--- config.mk ---
export PLATFORM = asap7
export DESIGN_NAME = node_info_ctrl
export DESIGN_NICKNAME = d
export VERILOG_FILES = /design/src/rtl/node_info_ctrl.sv
export SDC_FILE = /design/constraint.sdc
export NUM_CORES = 1
export LEC_CHECK = 0
export BUFFER_PORTS_ARGS = -buffer_cell BUFx2_ASAP7_75t_R
export CORE_MARGIN = 1
export CORE_UTILIZATION = 60
export CORNER = BC
export DETAILED_ROUTE_END_ITERATION = 6
export MAX_ROUTING_LAYER = M5
export PLACE_DENSITY = 0.84
export SYNTH_ARGS = -nofsm -noshare
export SYNTH_HDL_FRONTEND = slang
export SYNTH_SLANG_ARGS = --single-unit
--- constraint.sdc ---
# times in ps, capacitances in fF
create_clock -name clk -period 715 [get_ports clk]
set_input_delay 143 -clock clk [delete_from_list [all_inputs] [get_ports clk]]
set_output_delay 143 -clock clk [all_outputs]
set_load 1 [all_outputs]
--- src/rtl/node_info_ctrl.sv ---
// Node state for a clustered WSN node: hop count, CH role, TDMA slot, HB lock, low-energy flag
// and a multi-cycle Q-value divider. Optional CH role timeout: define NODEINFO_ROLE_TIMEOUT_EN.
module node_info_ctrl #(
    parameter int           W            = 16,
    parameter logic [W-1:0] NODE_ID      = 16'h000C,
    parameter logic [W-1:0] HYST         = 16'd8,
    parameter int           HB_TIMEOUT   = 1024,
    parameter int           ROLE_TIMEOUT = 4096
) (
    input  logic         clk,
    input  logic         rst,
    input  logic         en_i,
    input  logic [2:0]   pkt_type,
    input  logic [W-1:0] e_max,
    input  logic [W-1:0] e_min,
    input  logic [W-1:0] e_threshold,
    input  logic [W-1:0] energy,
    input  logic [W-1:0] ch_id,
    input  logic [W-1:0] hops,
    input  logic [W-1:0] timeslot,
    input  logic         q_start,
    output logic [W-1:0] my_node_id,
    output logic [W-1:0] hops_from_sink,
    output logic [W-1:0] timeslot_o,
    output logic [W-1:0] my_q_value,
    output logic         q_busy,
    output logic         q_valid,
    output logic         role,
    output logic         low_e,
    output logic         hb_lock
);

    localparam logic [2:0] PT_HB   = 3'b000;
    localparam logic [2:0] PT_CH   = 3'b001;
    localparam logic [2:0] PT_TS   = 3'b100;
    localparam logic [2:0] PT_DATA = 3'b101;

    localparam int              HCW      = $clog2(HB_TIMEOUT + 1);
    localparam logic [HCW-1:0]  HB_LAST  = HCW'(HB_TIMEOUT - 1);
    localparam int              CW       = (W > 1) ? $clog2(W) : 1;
    localparam logic [CW-1:0]   BIT_LAST = CW'(W - 1);

    typedef enum logic {UNLOCKED, LOCKED} lock_t;
    typedef enum logic [1:0] {IDLE, DIV, DONE} div_t;

    lock_t          lock_state, lock_next;
    div_t           div_state, div_next;
    logic [HCW-1:0] hb_cnt;
    logic [W-1:0]   e_max_r, e_min_r, e_thr_r;
    logic [W-1:0]   hop_inc;
    logic           hb_ev, ch_ev, ts_ev, data_ev;

    logic [W-1:0]   num_raw, num_calc, den_calc;
    logic [W-1:0]   rem, den_r, quo, rem_nxt, quo_nxt;
    logic [W:0]     rem_sh;
    logic           sub_ok;
    logic [CW-1:0]  bit_cnt;

    assign my_node_id = NODE_ID;
    assign hb_ev   = en_i && (pkt_type == PT_HB);
    assign ch_ev   = en_i && (pkt_type == PT_CH);
    assign ts_ev   = en_i && (pkt_type == PT_TS);
    assign data_ev = en_i && (pkt_type == PT_DATA);
    assign hop_inc = (&hops) ? hops : hops + W'(1);
    assign hb_lock = (lock_state == LOCKED);

    always_ff @(posedge clk or posedge rst) begin
        if (rst) lock_state <= UNLOCKED;
        else     lock_state <= lock_next;
    end

    always_comb begin
        lock_next = lock_state;
        case (lock_state)
            UNLOCKED: if (hb_ev) lock_next = LOCKED;
            LOCKED:   if (data_ev || hb_cnt == HB_LAST) lock_next = UNLOCKED;
            default:  lock_next = UNLOCKED;
        endcase
    end

    always_ff @(posedge clk or posedge rst) begin
        if (rst) begin
            hb_cnt         <= '0;
            hops_from_sink <= '1;
            e_max_r        <= '0;
            e_min_r        <= '0;
            e_thr_r        <= '0;
            timeslot_o     <= '0;
        end else begin
            hb_cnt <= (lock_state == LOCKED && lock_next == LOCKED) ? hb_cnt + HCW'(1) : '0;
            if (hb_ev) begin
                if (lock_state == UNLOCKED) begin
                    e_max_r        <= e_max;
                    e_min_r        <= e_min;
                    e_thr_r        <= e_threshold;
                    hops_from_sink <= hop_inc;
                end else if (hop_inc < hops_from_sink) begin
                    hops_from_sink <= hop_inc;
                end
            end
            if (ts_ev) timeslot_o <= timeslot;
        end
    end

    // Clear level is computed one bit wider so threshold+HYST cannot wrap.
    always_ff @(posedge clk or posedge rst) begin
        if (rst) begin
            low_e <= 1'b0;
        end else if (energy < e_thr_r) begin
            low_e <= 1'b1;
        end else if ({1'b0, energy} >= ({1'b0, e_thr_r} + {1'b0, HYST})) begin
            low_e <= 1'b0;
        end
    end

`ifdef NODEINFO_ROLE_TIMEOUT_EN
    localparam int             RCW       = $clog2(ROLE_TIMEOUT + 1);
    localparam logic [RCW-1:0] ROLE_LAST = RCW'(ROLE_TIMEOUT - 1);
    logic [RCW-1:0] role_cnt;

    always_ff @(posedge clk or posedge rst) begin
        if (rst) begin
            role     <= 1'b0;
            role_cnt <= '0;
        end else if (ch_ev) begin
            role     <= (ch_id == NODE_ID);
            role_cnt <= '0;
        end else if (role) begin
            if (role_cnt == ROLE_LAST) begin
                role     <= 1'b0;
                role_cnt <= '0;
            end else begin
                role_cnt <= role_cnt + RCW'(1);
            end
        end else begin
            role_cnt <= '0;
        end
    end
`else
    always_ff @(posedge clk or posedge rst) begin
        if (rst)        role <= 1'b0;
        else if (ch_ev) role <= (ch_id == NODE_ID);
    end
`endif

    always_comb begin
        den_calc = (e_max_r > e_min_r) ? e_max_r - e_min_r : '0;
        num_raw  = (energy > e_min_r) ? energy - e_min_r : '0;
        num_calc = (num_raw > den_calc) ? den_calc : num_raw;
        rem_sh   = {rem, 1'b0};
        sub_ok   = (rem_sh >= {1'b0, den_r});
        rem_nxt  = sub_ok ? W'(rem_sh - {1'b0, den_r}) : rem_sh[W-1:0];
        quo_nxt  = {quo[W-2:0], sub_ok};
    end

    always_ff @(posedge clk or posedge rst) begin
        if (rst) div_state <= IDLE;
        else     div_state <= div_next;
    end

    always_comb begin
        div_next = div_state;
        q_busy   = 1'b0;
        q_valid  = 1'b0;
        case (div_state)
            IDLE: if (q_start) div_next = (den_calc == '0) ? DONE : DIV;
            DIV: begin
                q_busy = 1'b1;
                if (bit_cnt == BIT_LAST) div_next = DONE;
            end
            DONE: begin
                q_valid  = 1'b1;
                div_next = IDLE;
            end
            default: div_next = IDLE;
        endcase
    end

    // With num == den every step subtracts exactly den, so the quotient is all-ones without a clamp.
    always_ff @(posedge clk or posedge rst) begin
        if (rst) begin
            rem        <= '0;
            den_r      <= '0;
            quo        <= '0;
            bit_cnt    <= '0;
            my_q_value <= '0;
        end else begin
            case (div_state)
                IDLE: if (q_start) begin
                    rem     <= num_calc;
                    den_r   <= den_calc;
                    quo     <= '0;
                    bit_cnt <= '0;
                    if (den_calc == '0) my_q_value <= '1;
                end
                DIV: begin
                    rem     <= rem_nxt;
                    quo     <= quo_nxt;
                    bit_cnt <= bit_cnt + CW'(1);
                    if (bit_cnt == BIT_LAST) my_q_value <= quo_nxt;
                end
                default: ;
            endcase
        end
    end

endmodule

After elaboration in Yosys (flattened, before gate mapping):

Index checks and enable logic that the tools add are counted.

* flip-flop bits (word level): 163
* input port bits: 119
* output and inout bits: 69
* word-level logic and storage cells: 89

* add/subtract/negate cells: 7
* order comparisons: 7
* equal/unequal tests: 12
* mux-type cells: 29
* bitwise gates (word level): 1
* reductions and logical operators: 18

Operator list (number)
* 16-bit 2-to-1 mux: 11
* 16-bit one-hot mux with 2 select lines: 2
* 16-bit > comparator: 3
* 16-bit subtractor: 3
* 16-bit < comparator: 2
* 15-bit one-hot mux with 2 select lines: 1
* 16-bit by 4-bit adder with 17-bit output (second input constant): 1
* 16-bit by 17-bit >= comparator with 1-bit output: 1
* 17-bit by 16-bit >= comparator with 1-bit output: 1
* 16-bit by 1-bit adder with 16-bit output (second input constant): 1
* 16-bit by 4-bit == test with 1-bit output (second input constant): 1
* 16-bit logical NOT: 1
* 16-bit AND reduction: 1
* 15-bit 2-to-1 mux: 1
* 11-bit by 1-bit adder with 11-bit output (second input constant): 1
* 11-bit by 10-bit == test with 1-bit output (second input constant): 1
* 11-bit 2-to-1 mux: 1
* 2-bit AND reduction: 5
* 4-bit one-hot mux with 2 select lines: 1
* 3-bit == test (second input constant): 2
* 1-bit 2-to-1 mux: 6
* 2-bit 2-to-1 mux: 3
* 2-bit inequality test (second input constant): 3
* 1-bit logical AND: 5
* other kinds (15): 16

Longest topological paths before layout:

Gate-level depths: netlist of run 1.

* depth after elaboration: 7
* gate-level depth with buffers: 19
* mapped depth without buffers: 17

Worst setup path before layout of run 1:

OpenSTA, ideal clock, no wires.

* path type: in2reg
* from: input port energy[0]
* to: register rem[12]
* library setup time: 14.7 ps
* arrival: 519.0 ps
* data required time: 700.3 ps
* slack: 181.3 ps
* stages on the path: 18
* buffers on the path: 1
* cell sequence: NOR2x1 FAx1 INVx1 FAx1 MAJx2 MAJx2 AO211x2 XNOR2x2 OR3x1 AO21x1 AO221x1 OA211x2 OA31x2 AO32x2 NOR2x2 BUFx6f AO211x2 OA21x2

* cells in the longest elaborated chain, start to end: 6

RTL lines
* start: declaration: RTL line 17 `input logic [W-1:0] energy,`
* 16-bit subtractor or 16-bit > comparator (tied branches): RTL line 148 `num_raw = (energy > e_min_r) ? energy - e_min_r : '0;`
* 16-bit 2-to-1 mux (*): RTL line 148
* 16-bit > comparator: RTL line 149 `num_calc = (num_raw > den_calc) ? den_calc : num_raw;`
* 16-bit 2-to-1 mux (*): RTL line 149
* 16-bit 2-to-1 mux (*): RTL line 189 `IDLE: if (q_start) begin`
* 16-bit one-hot mux with 2 select lines (*): RTL line 188 `case (div_state)`
* end signal: assignment: RTL line 190 `rem <= num_calc;`
* end signal: assignment: RTL line 197 `rem <= rem_nxt;`
* end: declaration: RTL line 54 `logic [W-1:0] rem, den_r, quo, rem_nxt, quo_nxt;`

Mark *: on every way between the ends. The rest lies on a longest branch, timed or not. The select of a mux whose other input is x is not followed.
A chain may end at the register's enable or synchronous reset.

Worst setup path after layout of run 1:

* from: input port energy[0]
* to: register rem[14]

Same word-level chain as after synthesis.

==> results_dict.tcl, run 1 <==
set metrics [dict create \
    cts_max_path_buffers 2 \
    critPathMaxStageDelay_ps 43 \
    seqPwrFrac_pct 22.4 \
    outcome "complete, no violations" \
    synth-main-ff-cell "DFFASRHQNx1" \
    path_max_fanout 16 \
    cts_resized 0 \
    tritoncts "done" \
    postCtsSetupRepairBufs 0 \
    grt_pass1_vias 12800 \
    crit_type "in -> reg" \
    die_w_um 19.9 \
    crit_path_end_kind "flop" \
    switching_share_pct 43.8 \
    fin_skew_ps 5.52 \
    antenna_left 0 \
    worst-slew-pin-transition_ps 230 \
    crit_arrival_ps 573 \
    viasPerCell 7.52 \
    period_share_pct 73.8 \
    layout-drive-gt1-share_pct 38.3 \
    hp-class "reg -> reg" \
    clock-root-buffer "BUFx4" \
    drv_cap 0 \
    die_h_um 19.9 \
    ctsHoldBuffers 0 \
    path_clk_slew_ps 16 \
    syn-cell-area_sq_um 193 \
    hpwl_mm 2.91 \
    final_nets 1828 \
    drc 0 \
    path_buf_inv 2 \
    ys_ff_latch 163 \
    max-vdd-ir-drop_mv 4.59 \
    final_area_sq_um 216 \
    wl_mm 3.74 \
    critical_path_required_ps 760 \
    wire_per_inst_um 2.02 \
    syn_inst 1438 \
    worstSkewPairLatency_ps 65 \
    coreArea_sq_um 319 \
    slowest_stage "AO32x2" \
    ioPinCount 188 \
    postSynthAreaPerCell_sq_um 0.134 \
    grt_pass1_wl_mm 6.03 \
    p_clk_share_pct 11.3 \
    fin_hold_ws_ps 39.3 \
    p_int_mw 1.58 \
    async_reset_ff_share_pct 100 \
    place_congestion 0.659 \
    p_per_area_nw_per_um2 13000 \
    leakage_nw 121 \
    fmax_ghz 1.90 \
    diodes 0 \
    p_switching_mw 1.23 \
    num_rows 66 \
    area_delta_synth_final_pct 11.9 \
    p_comb_share_pct 66.4 \
    cts_buffers 17 \
    path_delay_family "compound AO/OA/AOI/OAI gates" \
    cts_max_level 4 \
    worstPathCellList "BUFx2 > NOR2x1 > FAx1 > INVx1 > FAx1 > MAJx2 > MAJx2 > AO211x2 > XNOR2x2 > OR3x1 > AO21x1 > AO221x1 > OA211x2 > OA31x2 > AO32x2 > NOR2x2 > AO211x2 > OA21x2" \
    post-place-ws_ps 133 \
    slew-limit-headroom_pct 28.0 \
    slew_violations 0 \
    grt_remaining_overflow 0 \
    critPathLaunchType "input port" \
    clock-sinks 163 \
    synth_cell_types 52 \
    yosysWarnings 1 \
    initial_core_util_pct 60.6 \
    grt_setup_unrepaired "false" \
    setup_viol 0 \
    placed_area_sq_um 209 \
    io_buffer_count 171 \
    first_pass_iters 4 \
    dieArea_sq_um 398 \
    final.setup.tns_ps 0 \
    period_minus_slack_ps 528 \
    grt_max_degree 85 \
    num_vias 13900 \
    track_usage_pct 15.0 \
    setup_ws_ps 187 \
    drt_iter0_drc 461 \
    yosysSeqAreaShare_pct 32.0 \
    hold_viol 0 \
]
[worst register-to-register path: cells and delay by family, from the launching register on]
family	cells	stage delay (ps)
buffers and inverters	1	27
AOI/OAI and AO/OA	6	195
and+or+nand+nor	4	139
DFF	1	60
xor gates and xnor gates	1	28
adders and majority gates	2	65
[power by group through the flow]
| stage | sequential [mW] | combinational (mW) | clock [mW] |
|---|---|---|---|
| final | 0.630 | 1.87 | 0.317 |
| after global routing | 0.639 | 1.94 | 0.330 |
| after CTS | 0.629 | 1.86 | 0.320 |
| after detailed placement | 0.635 | 1.86 | 0 |
| after global placement | 0.633 | 1.83 | 0 |
| after floorplan | 0.561 | 1.80 | 0 |
[metal layers]
layer,GRT usage [%],part of all wire (%),routed length (um),vias to the layer above
M1,-,-,-,5288
M2,26.8,37,1400,7691
M3,23.6,50,1870,803
M4,3.31,9.5,357,123
M5,2.66,3.1,117,0
M6,-,0,0,0
M7,-,0,0,-
[cell families after synthesis]
group / share of synthesized area (%)
simple gates: 20.9
compound gates: 26.1
buf+inv: 7.56
flops: 32.0
xor+xnor: 9.91
fa+ha+maj: 3.56
other cells: 0.0453
[synthesized netlist by cell type, types with 40 or more instances]
cell type    number  area share (%)
DFFASRHQNx1     163              32
AND3x1           60             2.7
NOR2x1           43             1.9
OA21x2          117             6.2
XNOR2x2          66             5.5
AND2x2           60             2.7
XOR2x2           49             4.1
BUFx2            87             3.3
INVx1           145             3.3
AO21x1           88             4.0
NAND2x1         135             6.1
OR3x1            40             1.8
MAJx2            43             2.9
[layout make-up]
| class | instances | area (sq um) |
|---|---|---|
| tie cells | 179 | 7.83 |
| clock buffers | 17 | 3.37 |
| well taps | 132 | 3.85 |
| multi-input cells | 1022 | 117 |
| fillers | 1620 | 102 |
| repair buffers | 175 | 12.9 |
| flip-flops and latches | 163 | 61.8 |
| clock inverters | 15 | 3.34 |
| inverters | 145 | 6.37 |
[sequential cells by signal (all words and copies together), names as in the netlist]
signal,count
role,1
rem,16
bit_cnt,4
timeslot_o,16
den_r,16
hb_lock,1
hops_from_sink,16
my_q_value,16
hb_cnt,11
div_state,2
e_max_r,16
e_thr_r,16
quo,15
e_min_r,16
low_e,1
[final timing paths]
kind	start	to	slack [ps]	cells past startpoint
min	my_q_value[11]	my_q_value[11]	39	1
max reg2reg	e_min_r[1]	rem[10]	195	14
max	energy[0]	rem[14]	187	18
min reg2reg	my_q_value[11]	my_q_value[11]	39	1
min in group asynchronous	rst	my_q_value[5]	106	2
max in group asynchronous	rst	hops_from_sink[0]	446	3
[stage by stage]
stage / total power, mW / util [%] / std cells
final: 2.82 / 67.8 / 1848
after global routing: 2.91 / 67.8 / 1848
after CTS: 2.81 / 67.8 / 1848
after detailed placement: 2.49 / 65.7 / 1816
after global placement: 2.47 / 65.7 / 1816
after floorplan: 2.36 / - / 1615
[cells in the final DEF (no fill, tap or decap), types with 18 or more instances in the layout]
cell type    synthesis  layout
MAJx2               43      43
TIEHIx1              1     165
OA211x2             25      25
OA21x2             117     117
NOR2x1              43      43
AND4x1              22      22
BUFx2               87     171
AOI21x1             35      35
AO21x1              88      88
OR3x1               40      39
AND2x2              60      60
XNOR2x2             66      66
XOR2x2              49      49
AND3x1              60      60
OR2x2               35      35
INVx1              145     144
DFFASRHQNx1        163     163
OAI21x1             24      24
AO221x1             19      19
OR4x1               18      18
NAND2x1            135     135
No activity file was read; power rests on OpenSTA's default activity.
==> run 2: changes to the inputs <==
--- a/config.mk
+++ b/config.mk
@@ -5,13 +5,14 @@
 export SDC_FILE = /design/constraint.sdc
 export NUM_CORES = 1
 export LEC_CHECK = 0
+export ABC_AREA = 1
 export BUFFER_PORTS_ARGS = -buffer_cell BUFx2_ASAP7_75t_R
 export CORE_MARGIN = 1
 export CORE_UTILIZATION = 60
 export CORNER = BC
 export DETAILED_ROUTE_END_ITERATION = 6
 export MAX_ROUTING_LAYER = M5
-export PLACE_DENSITY = 0.84
+export PLACE_DENSITY = 0.83
 export SYNTH_ARGS = -nofsm -noshare
 export SYNTH_HDL_FRONTEND = slang
 export SYNTH_SLANG_ARGS = --single-unit
==> constraint.sdc (replaced) <==
# times in ps, capacitances in fF
create_clock -name clk -period 490 [get_ports clk]
set_input_delay 98 -clock clk [delete_from_list [all_inputs] [get_ports clk]]
set_output_delay 98 -clock clk [all_outputs]
set_load 1 [all_outputs]
==> results_dict.tcl, run 2 <==
set metrics [dict create \
    p_comb_share_pct 71.2 \
    grt_setup_unrepaired "false" \
    drt_iter0_drc 303 \
    ctsHoldBuffers 0 \
    ys_top_cells_by_count "INVx1, NAND2x1, NOR2x1" \
    outcome "complete, no violations" \
    syn_inst 1700 \
    path_max_fanout 11 \
    crit_type "reg -> reg" \
    placed_area_sq_um 225 \
    viasPerCell 6.85 \
    hp-class "reg -> reg" \
    coreArea_sq_um 338 \
    worstSkewPairLatency_ps 65 \
    cts_resized 0 \
    grt_max_degree 67 \
    dieArea_sq_um 420 \
    tritoncts "done" \
    synth_cell_types 44 \
    grt_pass1_wl_mm 6.45 \
    synth-main-ff-cell "DFFASRHQNx1" \
    place_congestion 0.655 \
    first_pass_iters 4 \
    yosysWarnings 1 \
    final_nets 2136 \
    clock-sinks 163 \
    fin_hold_ws_ps 44.7 \
    layout-drive-gt1-share_pct 23.3 \
    period_minus_slack_ps 455 \
    path_clk_slew_ps 13 \
    final_core_util_pct 68.0 \
    num_vias 14800 \
    p_clk_share_pct 9.5 \
    slew-limit-headroom_pct 32.5 \
    antenna_left 0 \
    critPathLaunchType "flop" \
    clock-root-buffer "BUFx4" \
    initial_core_util_pct 60.6 \
    final_cell_mix "INVx1, NAND2x1, NOR2x1" \
    fmax_ghz 2.20 \
    postSynthAreaPerCell_sq_um 0.121 \
    wire_per_inst_um 1.82 \
    ys_ff_latch 163 \
    crit_path_end_kind "flop" \
    critical_path_required_ps 539 \
    synth_most_common_cell "INVx1" \
    setup_ws_ps 35.1 \
    ioPinCount 188 \
    die_h_um 20.5 \
    track_usage_pct 15.3 \
    drv_cap 0 \
    p_switching_mw 2.34 \
    p_per_area_nw_per_um2 20500 \
    grt_remaining_overflow 0 \
    max-vdd-ir-drop_mv 6.97 \
    synth_top_area_share_pct 30.1 \
    final_common_cell "INVx1" \
    fin_skew_ps 4.61 \
    drc 0 \
    hpwl_mm 3.23 \
    grt_pass1_vias 14000 \
    postCtsSetupRepairBufs 0 \
    leakage_nw 122 \
    diodes 0 \
    crit_arrival_ps 504 \
    async_reset_ff_share_pct 100 \
    p_int_mw 2.37 \
    period_share_pct 92.8 \
    final_area_sq_um 230 \
    cts_max_path_buffers 2 \
    post-place-ws_ps 18.5 \
    synthTopCellsByArea "DFFASRHQNx1, NAND2x1, NOR2x1" \
    setup_viol 0 \
    cts_buffers 17 \
    cts_max_level 4 \
    synth_area_leader_cell "DFFASRHQNx1" \
    worst-slew-pin-transition_ps 216 \
    io_buffer_count 171 \
    die_w_um 20.5 \
    num_rows 68 \
    final.setup.tns_ps 0 \
    wl_mm 3.94 \
    seqPwrFrac_pct 19.4 \
    hold_viol 0 \
    yosysSeqAreaShare_pct 30.1 \
    slew_violations 0 \
    area_delta_synth_final_pct 12.1 \
    switching_share_pct 49.7 \
    syn-cell-area_sq_um 205 \
]
-- run 2: layout make-up --
class / count / area (sq um)
Tie cell: 179 / 7.83
Clock inverter: 9 / 1.05
Clock buffer: 21 / 4.08
Timing Repair Buffer: 191 / 14.6
Inverter: 295 / 13.0
Multi-Input combinational cell: 1164 / 123
Tap cell: 136 / 3.97
Fill cell: 1785 / 108
Sequential cell: 163 / 61.8
-- run 2: final timing paths --
path	startpoint	end	slack, ps	cells after the start
worst max-delay path	e_min_r[0]	rem[0]	35	24
worst min-delay path	rem[15]	rem[15]	45	1
worst max register to register	e_min_r[0]	rem[0]	35	24
worst min register to register	rem[15]	rem[15]	45	1
max in group asynchronous	rst	timeslot_o[8]	298	3
min in group asynchronous	rst	den_r[14]	63	2
-- run 2: cells by family after synthesis --
group / synth area share, %
flops: 30.1
fa+ha+maj: 1.43
simple gates: 27.0
xor+xnor: 7.92
other cells: 0.0427
buf+inv: 9.59
compound gates: 23.9
-- run 2: layer usage --
layer	up-vias	wire length, um	global-route usage [%]
M1	5850	-	-
M2	7977	1440	27.5
M3	854	1960	23.7
M4	99	433	3.46
M5	0	105	2.55
M6	0	0	-
M7	-	0	-
-- run 2: stage by stage --
step | power, mW | cells
final | 4.71 | 2158
after global routing | 4.89 | 2158
after CTS | 4.71 | 2158
after detailed placement | 4.26 | 2128
after global placement | 4.21 | 2128
after floorplan | 3.94 | 1877
-- run 2: critical path, cell delays in order, from the launching register on --
cell and delay, ps:
DFFASRHQNx1 54, INVx1 22, NAND2x1 13, INVx1 12, FAx1 21, INVx1 18
NOR2x1 13, OAI21x1 17, OAI21x1 17, NAND2x1 13, AOI21x1 18, BUFx3 27
NAND2x1 25, XNOR2x2 26, NOR2x1 12, NAND2x2 13, INVx4 7, NAND2x2 12
INVx3 7, NAND2x2 9, OAI21x1 20, BUFx6f 25, AOI21x1 13, NAND2x1 10
AOI21x1 9
-- run 2: power by group through the flow --
stage               clock network [mW]  registers, mW  logic (mW)
global route                     0.465          0.925        3.50
CTS                              0.451          0.911        3.35
detailed placement                   0          0.920        3.34
finish                           0.447          0.911        3.35
floorplan                            0          0.875        3.07
global placement                     0          0.916        3.30
==> run 3: changes to the inputs <==
--- a/config.mk
+++ b/config.mk
@@ -13,6 +13,8 @@
 export DETAILED_ROUTE_END_ITERATION = 6
 export MAX_ROUTING_LAYER = M5
 export PLACE_DENSITY = 0.83
+export RECOVER_POWER = 50
+export SETUP_SLACK_MARGIN = 40.0
 export SYNTH_ARGS = -nofsm -noshare
 export SYNTH_HDL_FRONTEND = slang
 export SYNTH_SLANG_ARGS = --single-unit
==> results_dict.tcl, run 3 (same netlist as run 2, synthesis figures left out) <==
set metrics [dict create \
    grt_setup_unrepaired "true" \
    worstPathCellList "INVx1 > NAND2x1 > INVx1 > FAx1 > INVx1 > NOR2x1 > OAI21x1 > OAI21x1 > NAND2x1 > AOI21x1 > BUFx6f > NAND2x1 > NOR2x1 > XOR2x2 > AOI21x1 > NAND2x1 > NOR2x1 > NAND2x2 > OAI21x1 > BUFx6f > AOI21x1 > NAND2x1 > AOI21x1" \
    drc 0 \
    r2r_start "e_min_r[0]" \
    final_area_sq_um 230 \
    placed_area_sq_um 225 \
    worstSkewPairLatency_ps 67 \
    p_total_mw 4.73 \
    slowest_stage "DFFASRHQNx1" \
    fin_skew_ps 5.63 \
    violations "capacitance limit, slew limit" \
    hold_viol 0 \
    cpMostUsedCell "NAND2x1" \
    crit_path_end_kind "flop" \
    path_buf_inv 5 \
    antenna_left 0 \
    r2r_cells 23 \
    final-seq-area_sq_um 61.8 \
    cts_max_path_buffers 2 \
    path_max_fanout 11 \
    period_share_pct 88.7 \
    final_nets 2139 \
    cts_buffers 17 \
    grt_pass1_vias 14000 \
    ctsHoldBuffers 0 \
    period_minus_slack_ps 435 \
    min_path_cells 2 \
    hp-class "in -> reg" \
    p_int_mw 2.38 \
    path_clk_slew_ps 14 \
    grt_pass1_wl_mm 6.46 \
    leakage_nw 122 \
    clock-root-buffer "BUFx4" \
    coreArea_sq_um 338 \
    grt_max_degree 67 \
    grt_remaining_overflow 0 \
    r2r_end "rem[0]" \
    viasPerCell 6.87 \
    wl_mm 3.96 \
    setup_viol 0 \
    ioPinCount 188 \
    clock-sinks 163 \
    crit_arrival_ps 485 \
    layout-drive-gt1-share_pct 23.5 \
    initial_core_util_pct 60.6 \
    fmax_ghz 2.30 \
    cts_max_level 4 \
    max-vdd-ir-drop_mv 6.98 \
    io_buffer_count 171 \
    final_common_cell "INVx1" \
    first_pass_iters 4 \
    path_delay_family "simple AND/OR/NAND/NOR gates" \
    hold_end "e_max_r[12]" \
    seqPwrFrac_pct 19.3 \
    final_core_util_pct 68.0 \
    hpwl_mm 3.23 \
    dieArea_sq_um 420 \
    p_comb_share_pct 71.3 \
    final_cell_mix "INVx1, NAND2x1, NOR2x1" \
    num_rows 68 \
    r2r_slack_ps 55 \
    drv_cap 1 \
    hp-start "e_max[12]" \
    m3_length_mm 1.98 \
    wl_m4_um 423 \
    final.setup.tns_ps 0 \
    p_clk_share_pct 9.5 \
    area_delta_synth_final_pct 12.2 \
    p_per_area_nw_per_um2 20600 \
    critPathMaxStageDelay_ps 44 \
    diodes 0 \
    die_h_um 20.5 \
    drt_iter0_drc 336 \
    wl_m2_mm 1.45 \
    p_switching_mw 2.35 \
    fillers 1787 \
    place_congestion 0.655 \
    tritoncts "done" \
    outcome "finished with violations" \
    worst-slew-pin-transition_ps 489 \
    fin_hold_ws_ps 44.1 \
    switching_share_pct 49.7 \
    multi_input_area_sq_um 123 \
    die_w_um 20.5 \
    slew-limit-headroom_pct -52.8 \
    critical_path_required_ps 541 \
    num_vias 14800 \
    crit_type "reg -> reg" \
    wire_per_inst_um 1.83 \
    critPathLaunchType "flop" \
    slew_violations 67 \
    track_usage_pct 15.3 \
]
run 3: cell types whose count changed in the layout (fill, tap and decap cells not counted):
cell     change
INVx1        +1
NAND2x2      +1
NAND2x1      -1
BUFx3        +2
BUFx2        +2
BUFx6f       -1
INVx2        -1
run 3: worst max path at each step:
stage	start	endpoint	slack [ps]	depth (start not counted)
detailed placement	energy[0]	rem[0]	18	22
floorplan	energy[1]	rem[10]	51	21
global placement	energy[1]	rem[0]	28	21
global route	e_min_r[0]	rem[0]	39	23
CTS	e_max_r[0]	rem[2]	48	22
finish	e_min_r[0]	rem[0]	55	23
run 3: metrics by stage:
| step | instances | setup slack [ps] |
|---|---|---|
| floorplan | 1877 | 51.2 |
| global placement | 2128 | 27.8 |
| detailed placement | 2128 | 18.5 |
| CTS | 2159 | 47.6 |
| global route | 2161 | 38.7 |
| finish | 2161 | 55.2 |
run 3: layer usage:
| metal | part of all wire (%) | up-vias | GRT usage, % |
|---|---|---|---|
| M4 | 11 | 104 | 3.46 |
| M3 | 50 | 850 | 23.7 |
| M1 | - | 5856 | - |
| M2 | 37 | 8030 | 27.5 |
| M6 | 0 | 0 | - |
| M7 | 0 | - | - |
| M5 | 2.7 | 0 | 2.55 |
run 3: cell type report:
type / instances / share of cell area (%)
multi-input cells: 1164 / 53.7
flip-flops and latches: 163 / 26.9
repair buffers: 194 / 6.41
inverters: 295 / 5.67
tie cells: 179 / 3.40
clock buffers: 21 / 1.78
well taps: 136 / 1.72
clock inverters: 9 / 0.456
run 3: timing repair:
action                                  in CTS  in global routing
pin swaps                                    0                  2
hold endpoints to repair                     0                  0
resized for setup                            0                  3
endpoints found under the setup margin       4                 15
setup buffers                                1                  2
run 3: power by group through the flow:
stage               Sequential (mW)  Clock [mW]  Combinational, mW
finish                        0.912       0.447               3.37
detailed placement            0.920           0               3.34
global placement              0.916           0               3.30
CTS                           0.910       0.451               3.35
floorplan                     0.875           0               3.07
global route                  0.925       0.465               3.52
